**config.mk**
```make
export PLATFORM = asap7
export DESIGN_NAME = periph_bridge
export DESIGN_NICKNAME = d
export VERILOG_FILES = /design/src/rtl/soc_pkg.sv /design/src/rtl/periph_lane_align.sv /design/src/rtl/periph_bridge.sv
export SDC_FILE = /design/constraint.sdc
export NUM_CORES = 1
export LEC_CHECK = 0
export BUFFER_PORTS_ARGS = -buffer_cell BUFx3_ASAP7_75t_R
export CAP_MARGIN = 20
export CORE_ASPECT_RATIO = 0.7
export CORE_UTILIZATION = 38
export CORNER = TC
export DETAILED_ROUTE_END_ITERATION = 16
export PLACE_DENSITY_LB_ADDON = 0.15
export SLEW_MARGIN = 20
export SYNTH_ARGS = -nofsm -noshare
export SYNTH_HDL_FRONTEND = slang
export SYNTH_SLANG_ARGS = --single-unit
```
**constraint.sdc**
```tcl
# times in ps, capacitances in fF
create_clock -name clk -period 440 [get_ports clk]
set_input_delay 44 -clock clk [delete_from_list [all_inputs] [get_ports clk]]
set_output_delay 44 -clock clk [all_outputs]
set_load 3 [all_outputs]
```
**src/rtl/soc_pkg.sv**
```systemverilog
// Shared SoC definitions for the peripheral bridge: bridge states, funct3 size/sign
// encodings, default peripheral window indices and access-legality helpers.
package soc_pkg;

  localparam logic [1:0] ST_IDLE   = 2'd0;
  localparam logic [1:0] ST_ACCESS = 2'd1;
  localparam logic [1:0] ST_RESP   = 2'd2;

  typedef enum logic [2:0] {
    FLAG_B  = 3'b000,
    FLAG_H  = 3'b001,
    FLAG_W  = 3'b010,
    FLAG_BU = 3'b100,
    FLAG_HU = 3'b101
  } mem_flag_e;

  localparam int unsigned WIN_UART  = 0;
  localparam int unsigned WIN_GPIO  = 1;
  localparam int unsigned WIN_TIMER = 2;
  localparam int unsigned WIN_PWM   = 3;

  function automatic logic flag_reserved(input logic [2:0] flag);
    logic res;
    case (flag)
      FLAG_B, FLAG_H, FLAG_W, FLAG_BU, FLAG_HU: res = 1'b0;
      default:                                  res = 1'b1;
    endcase
    return res;
  endfunction

  function automatic logic is_misaligned(input logic [2:0] flag, input logic [1:0] addr_lo);
    logic res;
    case (flag)
      FLAG_H, FLAG_HU: res = addr_lo[0];
      FLAG_W:          res = (addr_lo != 2'b00);
      default:         res = 1'b0;
    endcase
    return res;
  endfunction

endpackage

```
**src/rtl/periph_lane_align.sv**
```systemverilog
// Combinational byte-lane helper: store data steering and byte enables, plus load
// byte/half extraction with sign or zero extension. Shared with mem_ctl.
module periph_lane_align
  import soc_pkg::*;
(
  input  logic [2:0]  flag,
  input  logic [1:0]  addr_lo,
  input  logic [31:0] wdata,
  input  logic [31:0] rdata,
  output logic [3:0]  be,
  output logic [31:0] wdata_lane,
  output logic [31:0] rdata_ext
);

  logic [15:0] shifted_s;

  // Steer store data onto lanes and pull the addressed load lane down to bit 0
  always_comb begin
    be         = 4'b0000;
    wdata_lane = 32'h0000_0000;
    rdata_ext  = 32'h0000_0000;
    shifted_s  = 16'(rdata >> {addr_lo, 3'b000});
    case (flag)
      FLAG_B: begin
        be         = 4'b0001 << addr_lo;
        wdata_lane = {4{wdata[7:0]}};
        rdata_ext  = {{24{shifted_s[7]}}, shifted_s[7:0]};
      end
      FLAG_BU: begin
        be         = 4'b0001 << addr_lo;
        wdata_lane = {4{wdata[7:0]}};
        rdata_ext  = {24'h00_0000, shifted_s[7:0]};
      end
      FLAG_H: begin
        be         = 4'b0011 << addr_lo;
        wdata_lane = {2{wdata[15:0]}};
        rdata_ext  = {{16{shifted_s[15]}}, shifted_s[15:0]};
      end
      FLAG_HU: begin
        be         = 4'b0011 << addr_lo;
        wdata_lane = {2{wdata[15:0]}};
        rdata_ext  = {16'h0000, shifted_s[15:0]};
      end
      FLAG_W: begin
        be         = 4'b1111;
        wdata_lane = wdata;
        rdata_ext  = rdata;
      end
      default: begin
        be         = 4'b0000;
        wdata_lane = 32'h0000_0000;
        rdata_ext  = 32'h0000_0000;
      end
    endcase
  end

endmodule

```
**src/rtl/periph_bridge.sv**
```systemverilog
// Core data port to NUM_SLAVES memory-mapped peripherals: registered decode, ready
// handshake, lane steering and error responses. Define PERIPH_BRIDGE_TIMEOUT_EN for hung-slave abort.
module periph_bridge
  import soc_pkg::*;
#(
  parameter int unsigned NUM_SLAVES     = 4,
  parameter logic [31:0] BASE_ADDR      = 32'h4000_0000,
  parameter int unsigned REGION_BITS    = 16,
  parameter int unsigned WINDOW_BITS    = 12,
  parameter int unsigned TIMEOUT_CYCLES = 255
) (
  input  logic                     clk,
  input  logic                     rst_n,
  input  logic [31:0]              mem_addr,
  input  logic [31:0]              mem_wdata,
  input  logic [2:0]               mem_flag,
  input  logic                     mem_we,
  input  logic                     mem_re,
  output logic [31:0]              mem_rdata,
  output logic                     mem_ready,
  output logic                     mem_error,
  output logic [NUM_SLAVES-1:0]    s_sel,
  output logic [WINDOW_BITS-1:0]   s_addr,
  output logic [31:0]              s_wdata,
  output logic [3:0]               s_be,
  output logic                     s_we,
  output logic                     s_re,
  input  logic [32*NUM_SLAVES-1:0] s_rdata,
  input  logic [NUM_SLAVES-1:0]    s_ready
);

  logic [1:0]             state_r;
  logic [2:0]             flag_r;
  logic [1:0]             addr_lo_r;
  logic                   mem_ready_r, mem_error_r;
  logic [31:0]            mem_rdata_r;
  logic [NUM_SLAVES-1:0]  s_sel_r;
  logic [WINDOW_BITS-1:0] s_addr_r;
  logic [31:0]            s_wdata_r;
  logic [3:0]             s_be_r;
  logic                   s_we_r, s_re_r;

  logic                   in_region_s, req_s, dec_err_s, slave_done_s, timeout_s;
  logic [3:0]             idx_s;
  logic [NUM_SLAVES-1:0]  sel_nxt_s;
  logic [2:0]             al_flag_s;
  logic [1:0]             al_lo_s;
  logic [3:0]             al_be_s;
  logic [31:0]            al_wdata_s, al_rdata_s, lane_rdata_s;

  assign idx_s = mem_addr[WINDOW_BITS +: 4];

  // Decode the incoming request and pick the selected slave's ready and read data
  always_comb begin
    in_region_s  = (mem_addr[31:REGION_BITS] == BASE_ADDR[31:REGION_BITS]);
    req_s        = (mem_we | mem_re) & in_region_s;
    dec_err_s    = ({1'b0, idx_s} >= 5'(NUM_SLAVES)) | flag_reserved(mem_flag)
                 | is_misaligned(mem_flag, mem_addr[1:0]);
    slave_done_s = |(s_ready & s_sel_r);
    sel_nxt_s    = {NUM_SLAVES{1'b0}};
    lane_rdata_s = 32'h0000_0000;
    for (int i = 0; i < int'(NUM_SLAVES); i++) begin
      sel_nxt_s[i] = (idx_s == 4'(i));
      lane_rdata_s = lane_rdata_s | (s_rdata[32*i +: 32] & {32{s_sel_r[i]}});
    end
    // The lane helper steers stores while idle and extracts loads while accessing
    if (state_r == ST_IDLE) begin
      al_flag_s = mem_flag;
      al_lo_s   = mem_addr[1:0];
    end else begin
      al_flag_s = flag_r;
      al_lo_s   = addr_lo_r;
    end
  end

  periph_lane_align u_align (
    .flag       (al_flag_s),
    .addr_lo    (al_lo_s),
    .wdata      (mem_wdata),
    .rdata      (lane_rdata_s),
    .be         (al_be_s),
    .wdata_lane (al_wdata_s),
    .rdata_ext  (al_rdata_s)
  );

`ifdef PERIPH_BRIDGE_TIMEOUT_EN
  localparam int unsigned CNT_W = $clog2(TIMEOUT_CYCLES + 2);
  logic [CNT_W-1:0] wait_cnt_r;

  assign timeout_s = (wait_cnt_r == CNT_W'(TIMEOUT_CYCLES)) & ~slave_done_s;

  // Count ACCESS cycles spent waiting on the selected slave
  always_ff @(posedge clk or negedge rst_n) begin
    if (!rst_n) begin
      wait_cnt_r <= {CNT_W{1'b0}};
    end else if (state_r != ST_ACCESS) begin
      wait_cnt_r <= {CNT_W{1'b0}};
    end else if (!slave_done_s && !timeout_s) begin
      wait_cnt_r <= wait_cnt_r + CNT_W'(1);
    end else begin
      wait_cnt_r <= wait_cnt_r;
    end
  end
`else
  assign timeout_s = 1'b0;
`endif

  // Bridge sequencer: accept or reject in IDLE, wait for the slave, then pulse the response
  always_ff @(posedge clk or negedge rst_n) begin
    if (!rst_n) begin
      state_r     <= ST_IDLE;
      flag_r      <= 3'b000;
      addr_lo_r   <= 2'b00;
      mem_ready_r <= 1'b0;
      mem_error_r <= 1'b0;
      mem_rdata_r <= 32'h0000_0000;
      s_sel_r     <= {NUM_SLAVES{1'b0}};
      s_addr_r    <= {WINDOW_BITS{1'b0}};
      s_wdata_r   <= 32'h0000_0000;
      s_be_r      <= 4'b0000;
      s_we_r      <= 1'b0;
      s_re_r      <= 1'b0;
    end else begin
      case (state_r)
        ST_IDLE: begin
          mem_ready_r <= 1'b0;
          mem_error_r <= 1'b0;
          mem_rdata_r <= 32'h0000_0000;
          if (req_s) begin
            flag_r    <= mem_flag;
            addr_lo_r <= mem_addr[1:0];
            if (dec_err_s) begin
              state_r     <= ST_RESP;
              mem_ready_r <= 1'b1;
              mem_error_r <= 1'b1;
            end else begin
              state_r   <= ST_ACCESS;
              s_sel_r   <= sel_nxt_s;
              s_addr_r  <= {mem_addr[WINDOW_BITS-1:2], 2'b00};
              s_wdata_r <= mem_we ? al_wdata_s : 32'h0000_0000;
              s_be_r    <= al_be_s;
              s_we_r    <= mem_we;
              s_re_r    <= ~mem_we;
            end
          end
        end
        ST_ACCESS: begin
          if (slave_done_s || timeout_s) begin
            state_r     <= ST_RESP;
            mem_ready_r <= 1'b1;
            mem_error_r <= ~slave_done_s;
            mem_rdata_r <= (slave_done_s && !s_we_r) ? al_rdata_s : 32'h0000_0000;
            s_sel_r     <= {NUM_SLAVES{1'b0}};
            s_be_r      <= 4'b0000;
            s_we_r      <= 1'b0;
            s_re_r      <= 1'b0;
          end
        end
        ST_RESP: begin
          state_r     <= ST_IDLE;
          mem_ready_r <= 1'b0;
          mem_error_r <= 1'b0;
          mem_rdata_r <= 32'h0000_0000;
        end
        default: begin
          state_r     <= ST_IDLE;
          mem_ready_r <= 1'b0;
          mem_error_r <= 1'b0;
          s_sel_r     <= {NUM_SLAVES{1'b0}};
          s_we_r      <= 1'b0;
          s_re_r      <= 1'b0;
        end
      endcase
    end
  end

  assign mem_ready = mem_ready_r;
  assign mem_error = mem_error_r;
  assign mem_rdata = mem_rdata_r;
  assign s_sel     = s_sel_r;
  assign s_addr    = s_addr_r;
  assign s_wdata   = s_wdata_r;
  assign s_be      = s_be_r;
  assign s_we      = s_we_r;
  assign s_re      = s_re_r;

endmodule

```
# --- After elaboration in Yosys (flattened, before gate mapping) ---
# Index checks and enable logic that the tools add are counted.
totals:
  inputBits: 203
  elab_cells: 105
  rom_bits: 0
  ramBits: 0
  out_inout_bits: 88
  latchBits: 0
  register_bits: 93
  mem_count: 0
classes:
  n_addsub: 0
  n_div: 0
  shift: 3
  n_reduce_logical: 21
  mux: 35
  n_bitwise: 16
  mul: 0
  n_eq_ne: 17
  n_lt_le_gt_ge: 1
op_table:
  columns: ["operator", "n"]
  rows:
  - ["$pmux W32 S5", 1]
  - ["$and A32 B32 Y32", 4]
  - ["$mux W32", 3]
  - ["$or A32 B32 Y32", 3]
  - ["$pmux W32 S3", 1]
  - ["$pmux W32 S2", 1]
  - ["$shr A32 B5 Y16", 1]
  - ["$pmux W4 S3", 2]
  - ["$mux W4", 5]
  - ["$eq A16 B15 Y1 const B", 1]
  - ["$eq A3 B3 Y1 const B", 4]
  - ["$mux W1", 10]
  - ["$eq A4 B2 Y1 const B", 2]
  - ["$mux W2", 4]
  - ["$pmux W4 S2", 1]
  - ["$reduce_and A4 Y1", 2]
  - ["$reduce_or A2 Y1", 4]
  - ["$eq A3 B1 Y1 const B", 2]
  - ["$eq A3 B2 Y1 const B", 2]
  - ["$logic_not A3 Y1", 2]
  - ["$ne A2 B2 Y1 const B", 3]
  - ["$pmux W1 S2", 3]
  - ["$pmux W1 S3", 2]
  - ["$reduce_and A2 Y1", 3]
  - ["20 further kinds", 27]

# --- Depth between registers and ports, before layout ---
# Gate-level depths: netlist of run 1.
logic_depth:
  depth_word: 9
  depth_mapped: 10
  depth_no_buf: 6

# --- By module ---
# Synthesis of run 1 repeated with hierarchy kept, for this count alone.
hier_totals:
  cells_unflattened: 691
  hier_area_um2: 90.950
by_module_without_submodules:
  columns: ["module", "area_each_um2", "n_inst", "seq_area_each_um2", "cells_per_inst"]
  rows:
  - ["periph_bridge", 72.229, 1, 35.254, 503]
  - ["periph_lane_align", 18.721, 1, 0.000, 188]

# --- Worst setup path before layout of run 1 ---
# No wires, ideal clock.
synth_timing:
  path_type: "register to register"
  startpoint: "register state_r[1]"
  endpoint: "register mem_rdata_r[22] (netlist: mem_rdata[22])"
  path_slack_ps: 90.5
  path_buffers: 3
  required_ps: 431.6
  synth_period_minus_slack_ps: 349.5
  setup_time_ps: 8.4
  path_stages_with_launch: 10
  arrival_ps: 341.1
  cell_sequence: "DFFASRHQNx1 BUFx6f AO21x1 OA21x2 OA211x2 OR4x2 AO32x1 BUFx6f BUFx12f AO21x2"
synth_via:
  elab_chain_cells: 7
  word_cells_on_any_way: 19
  classes_between: "eq/ne (7); shift (1); mux (6); reduce/logical (5)"
synth_lines:
  columns: ["item", "line", "rtl"]
  rows:
  - ["start, declared", "periph_bridge.sv:32", "logic [1:0] state_r;"]
  - ["start signal, assigned", "periph_bridge.sv:111", "state_r <= ST_IDLE;"]
  - ["start signal, assigned", "periph_bridge.sv:133", "state_r <= ST_RESP;"]
  - ["start signal, assigned", "periph_bridge.sv:137", "state_r <= ST_ACCESS;"]
  - ["$logic_not A2 Y1", "periph_bridge.sv:67, periph_bridge.sv:124", null]
  - ["$mux W2 / $mux W3 (equally long branches)", "periph_bridge.sv:67", "if (state_r == ST_IDLE) begin"]
  - ["$shr A32 B5 Y16, or another cell as far along", "periph_lane_align.sv:22", "shifted_s = 16'(rdata >> {addr_lo, 3'b000});"]
  - ["$pmux W32 S5", "periph_lane_align.sv:23", "case (flag)"]
  - ["$mux W32", "periph_bridge.sv:152", "mem_rdata_r <= (slave_done_s && !s_we_r) ? al_rdata_s : 32'h0000_0000;"]
  - ["$mux W32", "periph_bridge.sv:148", "if (slave_done_s || timeout_s) begin"]
  - ["$pmux W32 S2", "periph_bridge.sv:124", "case (state_r)"]
  - ["end signal, assigned", "periph_bridge.sv:152", null]
  - ["end, declared", "periph_bridge.sv:36", "logic [31:0] mem_rdata_r;"]
# Parallel ways exist; a longest one is shown, timed or not. The select of a mux whose other input is x is not followed.
# A chain may end at the register's enable or synchronous reset.

# --- Worst setup path after layout of run 1 ---
layout_timing:
  startpoint: "register state_r[1]"
  endpoint: "register mem_rdata_r[28] (netlist: mem_rdata[28])"
# The elaborated chain is that of the path after synthesis.

==> flow_metrics.env, run 1 <==
export IMPL_status="completed"
export IMPL_worstSkewPairLatency_ps=68
export IMPL_grt_overflow_total=0
export IMPL_power_total_w=0.000433
export IMPL_cts_buffers=9
export IMPL_ff_latch_area_sq_um=35.3
export IMPL_m3_usage=0.176
export IMPL_drt_pass1_iter_count=6
export IMPL_combPwrFrac=0.305
export IMPL_die_x_microns=20.0
export IMPL_dpl_cell_count=1062
export IMPL_max_vdd_ir_drop_v=0.00141
export IMPL_multi_input_area_sq_um=42.9
export IMPL_hold_viol=0
export IMPL_drt_initial_drc_count=361
export IMPL_clock_skew_ps=5.01
export IMPL_clock_power_share=0.353
export IMPL_fillerInstances=1264
export IMPL_drive_gt1_frac=0.436
export IMPL_worstPathMaxFanout=22
export IMPL_ys_seq_elements=93
export IMPL_r2r_end="mem_rdata[28]$_DFFE_PN0P_"
export IMPL_period_share=0.936
export IMPL_start_util=0.387
export IMPL_end_kind="flip-flop"
export IMPL_grt_pass1_wl_microns=4040
export IMPL_max_freq_mhz=2430
export IMPL_drc=0
export IMPL_cap_violations=0
export IMPL_clkTransAtPathRegs_ps=34
export IMPL_slew_violations=0
export IMPL_cts_sinks=93
export IMPL_cts_buffer_depth=2
export IMPL_dieArea_sq_um=293
export IMPL_reg2reg_slack_ps=28
export IMPL_power_net_switching_w=0.000164
export IMPL_synthCells=624
export IMPL_power_internal_w=0.000268
export IMPL_power_density_nw_per_um2=3650
export IMPL_wl_per_cell_microns=2.50
export IMPL_syn_to_final_growth_pct=37.2
export IMPL_setup_viol=0
export IMPL_port_buffers=288
export IMPL_nNetsFinal=1198
export IMPL_diodes=0
export IMPL_groute_usage_overall=0.111
export IMPL_io_pins=291
export IMPL_yosysSeqAreaShare=0.408
export IMPL_crit_required_ps=505
export IMPL_rsz0062_at_grt="no"
export IMPL_r2r_cells=6
export IMPL_grt_max_degree=59
export IMPL_root_buffer="BUFx4"
export IMPL_htree_num_levels=3
export IMPL_yosysUniqueCellTypes=34
export IMPL_cts_tree="built"
export IMPL_synth_warnings=1
export IMPL_rows=46
export IMPL_coreArea_sq_um=223
export IMPL_grt_busiest_layer="M2"
export IMPL_fin_crit_ps=412
export IMPL_post_place_ws_ps=40.3
export IMPL_p_sw_frac=0.379
export IMPL_vias=8279
export IMPL_crit_arrival_ps=477
export IMPL_final_area_sq_um=118
export IMPL_hold_path_class="in2reg"
export IMPL_dieHeight_microns=14.6
export IMPL_ant_nets=0
export IMPL_routed_wl_microns=2730
export IMPL_cts_resized=0
export IMPL_path_class="reg2reg"
export IMPL_post_cts_setup_buffers=0
export IMPL_grt_pass1_vias=7440
export IMPL_syn_area_sq_um=86.4
export IMPL_crit_start="state_r[1]$_DFFE_PN0P_"
export IMPL_crit_path_start_kind="flip-flop"
export IMPL_worstMarginPinSlew_ps=199
export IMPL_synth_area_per_cell_sq_um=0.138
export IMPL_via_per_inst=7.58
export IMPL_cts_hold_buf=9
export IMPL_power_static_leakage_nw=104
export IMPL_post_dp_hpwl_microns=2170
export IMPL_slew_headroom=0.377
export IMPL_place_area_sq_um=116
export IMPL_final_cell_count_no_fill=1092
export IMPL_m4_usage=0.0583
export IMPL_worst_slack_ps=28.1
export IMPL_setup_worst_path_end="mem_rdata[28]$_DFFE_PN0P_"
export IMPL_reg2reg_from="state_r[1]$_DFFE_PN0P_"
export IMPL_grtUsagem2=0.275
export IMPL_gp_congestion=0.584
export IMPL_fin_tns_setup_ps=0
export IMPL_power_frac_seq=0.342
==> worst min path at each step <==
stage | startpoint | depth (start not counted) | end | slack [ps]
2_1_floorplan | rst_n | 0 | addr_lo_r[0]$_DFFE_PN0P_ | 23
3_3_place_gp | s_sel[2]$_DFFE_PN0P_ | 1 | s_sel[2]$_DFFE_PN0P_ | 56
3_5_place_dp | s_sel[1]$_DFFE_PN0P_ | 1 | s_sel[1]$_DFFE_PN0P_ | 57
4_1_cts | mem_wdata[7] | 3 | s_wdata[7]$_DFFE_PN0P_ | 0.7
5_1_grt | mem_wdata[21] | 3 | s_wdata[21]$_DFFE_PN0P_ | 0.7
6_report | mem_wdata[21] | 3 | s_wdata[21]$_DFFE_PN0P_ | 5
==> critical path, cell delays in order, from the launching register on <==
cell and delay, ps:
DFFASRHQNx1 74, NAND2x2 54, OAI21x1 41, OA211x2 50
OR4x2 58, AO32x1 78, AO21x2 43
==> metal layers <==
| layer | part of all wire | vias up | routed length, microns |
|---|---|---|---|
| M1 | - | 2963 | - |
| M2 | 0.39 | 4302 | 1060 |
| M3 | 0.39 | 824 | 1060 |
| M4 | 0.16 | 190 | 424 |
| M5 | 0.070 | 0 | 190 |
| M6 | 0 | 0 | 0 |
| M7 | 0 | - | 0 |
==> state kept, by name, summed over array words and instances, names as in the netlist <==
register   count
s_we           1
s_sel          4
s_be           4
addr_lo_r      2
mem_rdata     32
mem_ready      1
mem_error      1
state_r        2
flag_r         3
s_addr        10
s_re           1
s_wdata       32
==> stage by stage <==
stage | utilization | hold WS [ps]
after floorplan | - | 22.8
after global placement | 0.517 | 56.2
after detailed placement | 0.517 | 56.5
after CTS | 0.529 | 0.672
after global routing | 0.531 | 0.702
final | 0.531 | 4.55
==> logic make-up after synthesis <==
| group | Yosys count | share of synthesized area |
|---|---|---|
| AO/OA/AOI/OAI | 276 | 0.379 |
| flip-flops | 93 | 0.408 |
| AND/OR/NAND/NOR | 110 | 0.117 |
| other | 2 | 0.00101 |
| buffers and inverters | 143 | 0.0944 |
==> placed cells by master, fill, tap and decap left out, drive strengths merged <==
master	instances
AND2	36
AND3	14
AND4	1
AO21	66
AO22	76
AO221	38
AO222	1
AO32	36
AOI21	5
AOI211	2
AOI22	4
AOI221	1
BUF	325
CKINVDC	1
DFFASRHQN	93
INV	100
NAND2	8
NAND3	1
NOR2	10
NOR3	2
OA21	20
OA211	19
OAI21	8
OR2	16
OR3	12
OR4	5
OR5	5
TIEHI	93
TIELO	2
==> cell type report <==
cell class | count | share of cell area
Clock buffer | 10 | 0.00923
Clock inverter | 6 | 0.00726
Inverter | 95 | 0.0351
Multi-Input combinational cell | 386 | 0.362
Sequential cell | 93 | 0.298
Tap cell | 92 | 0.0226
Tie cell | 95 | 0.0351
Timing Repair Buffer | 315 | 0.231
==> cells in the mapped netlist (all sizes together) <==
cell type | n | area [sq um]
AND2 | 36 | 3.15
AND3 | 14 | 1.22
AND4 | 1 | 0.102
AO21 | 66 | 5.93
AO22 | 76 | 9.97
AO221 | 38 | 5.54
AO222 | 1 | 0.175
AO32 | 36 | 4.20
AOI21 | 5 | 0.583
AOI211 | 2 | 0.350
AOI22 | 4 | 0.583
AOI221 | 1 | 0.204
BUF | 48 | 3.99
DFFASRHQN | 93 | 35.3
INV | 95 | 4.16
NAND2 | 8 | 0.758
NAND3 | 1 | 0.160
NOR2 | 10 | 0.875
NOR3 | 2 | 0.321
OA21 | 20 | 2.04
OA211 | 19 | 2.22
OAI21 | 8 | 0.933
OR2 | 16 | 1.40
OR3 | 12 | 1.05
OR4 | 5 | 0.525
OR5 | 5 | 0.583
TIEHI | 1 | 0.0437
TIELO | 1 | 0.0437
==> power groups by stage <==
stage               sequential, W  clock (W)  combinational (W)
floorplan                0.000153          0          0.0000672
global placement         0.000153          0           0.000128
detailed placement       0.000153          0           0.000129
CTS                      0.000148   0.000155           0.000130
global route             0.000148   0.000163           0.000138
finish                   0.000148   0.000153           0.000132
No activity file was read; power rests on OpenSTA's default activity.
==> run 2, diff against run 1 <==
--- a/config.mk
+++ b/config.mk
@@ -5,6 +5,7 @@
 export SDC_FILE = /design/constraint.sdc
 export NUM_CORES = 1
 export LEC_CHECK = 0
+export ABC_AREA = 1
 export BUFFER_PORTS_ARGS = -buffer_cell BUFx3_ASAP7_75t_R
 export CAP_MARGIN = 20
 export CORE_ASPECT_RATIO = 0.7
==> flow_metrics.env, run 2 <==
export IMPL_yosysSeqAreaShare=0.333
export IMPL_clock_skew_ps=5.67
export IMPL_slowest_delay_ps=97
export IMPL_async_reset_ff_frac=1.00
export IMPL_crit_path_start_kind="flip-flop"
export IMPL_start_util=0.386
export IMPL_htree_num_levels=3
export IMPL_fillerInstances=1556
export IMPL_grt_overflow_total=0
export IMPL_fin_tns_setup_ps=0
export IMPL_worst_hold_slack_ps=2.66
export IMPL_yosysMostFrequentCell="OAI21x1"
export IMPL_synth_area_per_cell_sq_um=0.127
export IMPL_die_x_microns=21.9
export IMPL_synth_area_leaders="DFFASRHQNx1 33%, OAI21x1 16%, NAND2x1 11%"
export IMPL_synth_common_cells="144 x OAI21x1, 137 x NAND2x1, 126 x INVx1"
export IMPL_crit_arrival_ps=482
export IMPL_routed_wl_microns=3040
export IMPL_final_cell_mix="302 x BUFx3, 144 x OAI21x1, 137 x NAND2x1"
export IMPL_crit_chain="NAND2x2 > INVx3 > AOI21x1 > NAND2x1 > NOR2x2 > INVx2 > NOR2x1 > OAI21x1 > NAND2x1"
export IMPL_rows=51
export IMPL_crit_required_ps=502
export IMPL_grtUsagem2=0.272
export IMPL_synthCells=833
export IMPL_m4WireLength_microns=349
export IMPL_rsz0062_at_grt="no"
export IMPL_cts_tree="built"
export IMPL_wl_per_cell_microns=2.31
export IMPL_cp_common_cell="NAND2x1"
export IMPL_post_cts_setup_buffers=0
export IMPL_cts_hold_buf=19
export IMPL_path_class="reg2reg"
export IMPL_worstPathMaxFanout=23
export IMPL_fin_crit_ps=419
export IMPL_worstSkewPairLatency_ps=68
export IMPL_m3_usage=0.167
export IMPL_crit_slowest_cell="DFFASRHQNx1"
export IMPL_cts_sinks=93
export IMPL_ys_seq_elements=93
export IMPL_cts_buffer_depth=2
export IMPL_dieHeight_microns=16.0
export IMPL_post_dp_hpwl_microns=2470
export IMPL_nNetsFinal=1412
export IMPL_final_area_sq_um=138
export IMPL_power_static_leakage_nw=121
export IMPL_grt_pass1_wl_microns=4580
export IMPL_slew_headroom=0.258
export IMPL_final_common_cell="BUFx3"
export IMPL_drt_initial_drc_count=125
export IMPL_setup_viol=0
export IMPL_syn_to_final_growth_pct=30.9
export IMPL_drt_m2_wl_microns=1270
export IMPL_port_buffers=288
export IMPL_place_area_sq_um=135
export IMPL_clkTransAtPathRegs_ps=26
export IMPL_cts_buffers=9
export IMPL_synth_warnings=1
export IMPL_hold_viol=0
export IMPL_slew_violations=0
export IMPL_synthFlopType="DFFASRHQNx1"
export IMPL_io_pins=291
export IMPL_m4_usage=0.0423
export IMPL_worstMarginPinSlew_ps=237
export IMPL_synth_top_area_cell="DFFASRHQNx1"
export IMPL_hold_path_class="in2async"
export IMPL_syn_area_sq_um=106
export IMPL_power_density_nw_per_um2=2790
export IMPL_dieArea_sq_um=350
export IMPL_drt_pass1_iter_count=3
export IMPL_final_util=0.506
export IMPL_period_share=0.953
export IMPL_diodes=0
export IMPL_grt_busiest_layer="M2"
export IMPL_grt_max_degree=60
export IMPL_groute_usage_overall=0.106
export IMPL_vias=9064
export IMPL_via_per_inst=6.89
export IMPL_drc=0
export IMPL_drive_gt1_frac=0.321
export IMPL_ant_nets=0
export IMPL_cap_violations=0
export IMPL_coreArea_sq_um=274
export IMPL_max_freq_mhz=2380
export IMPL_end_kind="flip-flop"
export IMPL_cts_resized=0
export IMPL_root_buffer="BUFx4"
export IMPL_synth_top_area_share=0.333
export IMPL_dr_wl_m3_microns=1180
export IMPL_grt_pass1_vias=8420
export IMPL_gp_congestion=0.584
export IMPL_power_total_w=0.000386
export IMPL_yosysUniqueCellTypes=32
export IMPL_max_vdd_ir_drop_v=0.00135
export IMPL_status="completed"
run 2: cell types whose count changed after synthesis, moves of 19 or more:
| cell | change |
|---|---|
| NAND2x1 | +130 |
| NOR2x1 | +50 |
| OA211x2 | -19 |
| INVx1 | +31 |
| AO32x1 | -36 |
| AOI21x1 | +23 |
| AO221x1 | -38 |
| OAI21x1 | +136 |
| AO21x1 | -43 |
run 2: path summary, 6_finish.rpt:
kind | to | start | cells past startpoint | slack, ps
min reg2reg | s_wdata[0]$_DFFE_PN0P_ | s_wdata[0]$_DFFE_PN0P_ | 1 | 55
max reg2reg | mem_rdata[24]$_DFFE_PN0P_ | state_r[0]$_DFFE_PN0P_ | 9 | 21
min in group clk | s_sel[1]$_DFFE_PN0P_ | mem_addr[15] | 3 | 8
max | mem_rdata[24]$_DFFE_PN0P_ | state_r[0]$_DFFE_PN0P_ | 9 | 21
max in group asynchronous | mem_rdata[29]$_DFFE_PN0P_ | rst_n | 3 | 316
min | s_wdata[25]$_DFFE_PN0P_ | rst_n | 2 | 3
run 2: metal layers:
metal / vias up / share of wire
M1: 3386 / -
M2: 4806 / 0.42
M3: 660 / 0.39
M4: 212 / 0.11
M5: 0 / 0.076
M6: 0 / 0
M7: - / 0
run 2: power breakdown:
group / internal (W) / total (W) / switching, W
logic: 0.0000465 / 0.0000939 / 0.0000473
registers: 0.000153 / 0.000153 / 0.0000000213
clock network: 0.0000543 / 0.000140 / 0.0000857
total: 0.000253 / 0.000386 / 0.000133
run 2: critical path, delay by kind of cell (launching register included):
family          cells  cell delay, ps
compound gates      2              39
buf+inv             2             105
simple gates        5             165
flops               1              97
run 2: kinds of logic (layout without fill, tap and decap cells):
logic type	Yosys count	count (layout)	share of synthesized area
compound gates	272	272	0.314
other cells	2	95	0.000827
flops	93	93	0.333
buf+inv	185	473	0.0976
simple gates	281	281	0.254
run 2: stage by stage:
step | setup WS (ps) | cells
global route | 2.57 | 1316
CTS | 24.6 | 1316
global placement | 37.4 | 1281
detailed placement | 28.4 | 1281
floorplan | 95.1 | 926
finish | 20.6 | 1316
run 2: layout make-up:
type | instances | area (sq um) | share of cell area
clock buffer | 13 | 1.31 | 0.00948
multi-input combinational | 553 | 60.1 | 0.434
timing repair buffer | 326 | 28.5 | 0.206
tie | 95 | 4.16 | 0.0300
tap | 102 | 2.97 | 0.0215
clock inverter | 3 | 0.248 | 0.00179
inverter | 131 | 5.83 | 0.0421
sequential | 93 | 35.3 | 0.255
==> run 3, diff against run 2 <==
--- a/config.mk
+++ b/config.mk
@@ -5,7 +5,6 @@
 export SDC_FILE = /design/constraint.sdc
 export NUM_CORES = 1
 export LEC_CHECK = 0
-export ABC_AREA = 1
 export BUFFER_PORTS_ARGS = -buffer_cell BUFx3_ASAP7_75t_R
 export CAP_MARGIN = 20
 export CORE_ASPECT_RATIO = 0.7
==> constraint.sdc (replaced) <==
# times in ps, capacitances in fF
create_clock -name clk -period 350 [get_ports clk]
set_input_delay 35 -clock clk [delete_from_list [all_inputs] [get_ports clk]]
set_output_delay 35 -clock clk [all_outputs]
set_load 3 [all_outputs]
==> flow_metrics.env, run 3 (synthesized netlist as in run 1, its figures left out) <==
export IMPL_status="completed"
export IMPL_period_share=0.978
export IMPL_min_from="mem_addr[13]"
export IMPL_max_freq_mhz=2920
export IMPL_nNetsFinal=1258
export IMPL_htree_num_levels=3
export IMPL_dieArea_sq_um=293
export IMPL_final_area_sq_um=123
export IMPL_min_path_cells=4
export IMPL_wl_per_cell_microns=2.42
export IMPL_via_per_inst=7.43
export IMPL_power_internal_w=0.000336
export IMPL_combPwrFrac=0.330
export IMPL_setup_viol=0
export IMPL_start_util=0.387
export IMPL_rows=46
export IMPL_coreArea_sq_um=223
export IMPL_holdPathEnd="s_sel[0]$_DFFE_PN0P_"
export IMPL_final_common_cell="BUFx3"
export IMPL_die_x_microns=20.0
export IMPL_groute_usage_overall=0.114
export IMPL_grt_pass1_vias=7810
export IMPL_gp_congestion=0.597
export IMPL_grt_pass1_wl_microns=4200
export IMPL_crit_path_start_kind="flip-flop"
export IMPL_hold_viol=0
export IMPL_io_pins=291
export IMPL_final_cell_count_no_fill=1151
export IMPL_worstMarginPinSlew_ps=152
export IMPL_syn_to_final_growth_pct=42.8
export IMPL_drive_gt1_frac=0.467
export IMPL_slowest_delay_ps=85
export IMPL_fin_tns_setup_ps=0
export IMPL_post_place_ws_ps=13.4
export IMPL_worstSkewPairLatency_ps=68
export IMPL_diodes=0
export IMPL_worst_slack_ps=7.73
export IMPL_p_sw_frac=0.376
export IMPL_final_cell_mix="320 x BUFx3, 95 x INVx1, 93 x DFFASRHQNx1, 93 x TIEHIx1, 76 x AO22x1"
export IMPL_dpl_cell_count=1087
export IMPL_power_net_switching_w=0.000202
export IMPL_drc=0
export IMPL_fin_crit_ps=342
export IMPL_cts_sinks=93
export IMPL_ant_nets=0
export IMPL_crit_slowest_cell="DFFASRHQNx1"
export IMPL_rsz0062_at_grt="no"
export IMPL_crit_arrival_ps=394
export IMPL_max_vdd_ir_drop_v=0.00173
export IMPL_post_dp_hpwl_microns=2230
export IMPL_routed_wl_microns=2780
export IMPL_root_buffer="BUFx4"
export IMPL_reg2reg_slack_ps=8
export IMPL_power_density_nw_per_um2=4370
export IMPL_crit_chain="NAND2x2 > BUFx3 > AND3x1 > OR2x2 > BUFx6f > AO22x1 > OA211x2 > AO21x1"
export IMPL_clock_skew_ps=4.46
export IMPL_power_frac_seq=0.346
export IMPL_path_buf_inv=2
export IMPL_hold_path_class="in2reg"
export IMPL_cts_buffer_depth=2
export IMPL_grt_overflow_total=0
export IMPL_crit_required_ps=401
export IMPL_cts_tree="built"
export IMPL_cts_buffers=9
export IMPL_drt_pass1_iter_count=4
export IMPL_clkTransAtPathRegs_ps=29
export IMPL_vias=8554
export IMPL_r2r_end="s_wdata[31]$_DFFE_PN0P_"
export IMPL_path_class="reg2reg"
export IMPL_crit_family="simple AND/OR/NAND/NOR gates"
export IMPL_slew_violations=0
export IMPL_final_util=0.552
export IMPL_power_static_leakage_nw=111
export IMPL_end_kind="flip-flop"
export IMPL_place_area_sq_um=118
export IMPL_grt_max_degree=42
export IMPL_clock_power_share=0.324
export IMPL_worstPathMaxFanout=13
export IMPL_r2r_cells=8
export IMPL_dieHeight_microns=14.6
export IMPL_fillerInstances=1214
export IMPL_port_buffers=288
export IMPL_slew_headroom=0.526
export IMPL_drt_initial_drc_count=270
export IMPL_reg2reg_from="state_r[0]$_DFFE_PN0P_"
export IMPL_cap_violations=0
-- run 3: how the worst max path moves through the flow --
stage,startpoint,slack (ps),cells after the start,endpoint
5_1_grt,state_r[0]$_DFFE_PN0P_,1,8,s_wdata[28]$_DFFE_PN0P_
2_1_floorplan,state_r[1]$_DFFE_PN0P_,0.5,9,mem_rdata[22]$_DFFE_PN0P_
3_3_place_gp,state_r[0]$_DFFE_PN0P_,21,8,s_wdata[30]$_DFFE_PN0P_
4_1_cts,state_r[0]$_DFFE_PN0P_,9,8,s_wdata[25]$_DFFE_PN0P_
3_5_place_dp,state_r[0]$_DFFE_PN0P_,13,7,mem_rdata[10]$_DFFE_PN0P_
6_report,state_r[0]$_DFFE_PN0P_,8,8,s_wdata[31]$_DFFE_PN0P_
-- run 3: power by group through the flow --
stage          Sequential (W)  Combinational (W)  Clock (W)
2_1_floorplan        0.000192          0.0000845          0
3_3_place_gp         0.000193           0.000166          0
3_5_place_dp         0.000193           0.000167          0
4_1_cts              0.000187           0.000176   0.000178
5_1_grt              0.000187           0.000186   0.000187
6_report             0.000186           0.000178   0.000175
-- run 3: what timing repair did --
item | CTS | global route
setup buffers | 0 | 1
resized for setup | 0 | 0
hold buffers | 47 | 1
hold endpoints to repair | 88 | 1
setup endpoints to repair | 0 | 8
-- run 3: cell type report --
type / count / area, sq um / area share
clock inverter: 6 / 0.802 / 0.00650
tie: 95 / 4.16 / 0.0337
multi-input combinational: 386 / 42.9 / 0.348
timing repair buffer: 375 / 32.5 / 0.264
tap: 92 / 2.68 / 0.0217
clock buffer: 9 / 0.919 / 0.00745
inverter: 95 / 4.16 / 0.0337
sequential: 93 / 35.3 / 0.286
-- run 3: worst register-to-register path, stage delays in order, from the launching register on --
cell,delay [ps]
DFFASRHQNx1,85
NAND2x2,41
BUFx3,34
AND3x1,30
OR2x2,37
BUFx6f,29
AO22x1,28
OA211x2,27
AO21x1,16
-- run 3: metal layers --
layer | routed length [microns] | vias to the layer above | track usage
M4 | 430 | 194 | 0.0588
M6 | 0 | 0 | 0
M5 | 171 | 2 | 0.0394
M2 | 1080 | 4464 | 0.277
M1 | - | 3082 | -
M7 | 0 | - | 0
M3 | 1100 | 812 | 0.190
-- run 3: metrics by stage --
step	total power (W)	hold slack (ps)
6_report	0.000539	5.00
5_1_grt	0.000560	2.16
4_1_cts	0.000540	0.292
3_5_place_dp	0.000360	56.4
3_3_place_gp	0.000359	56.0
2_1_floorplan	0.000276	13.8
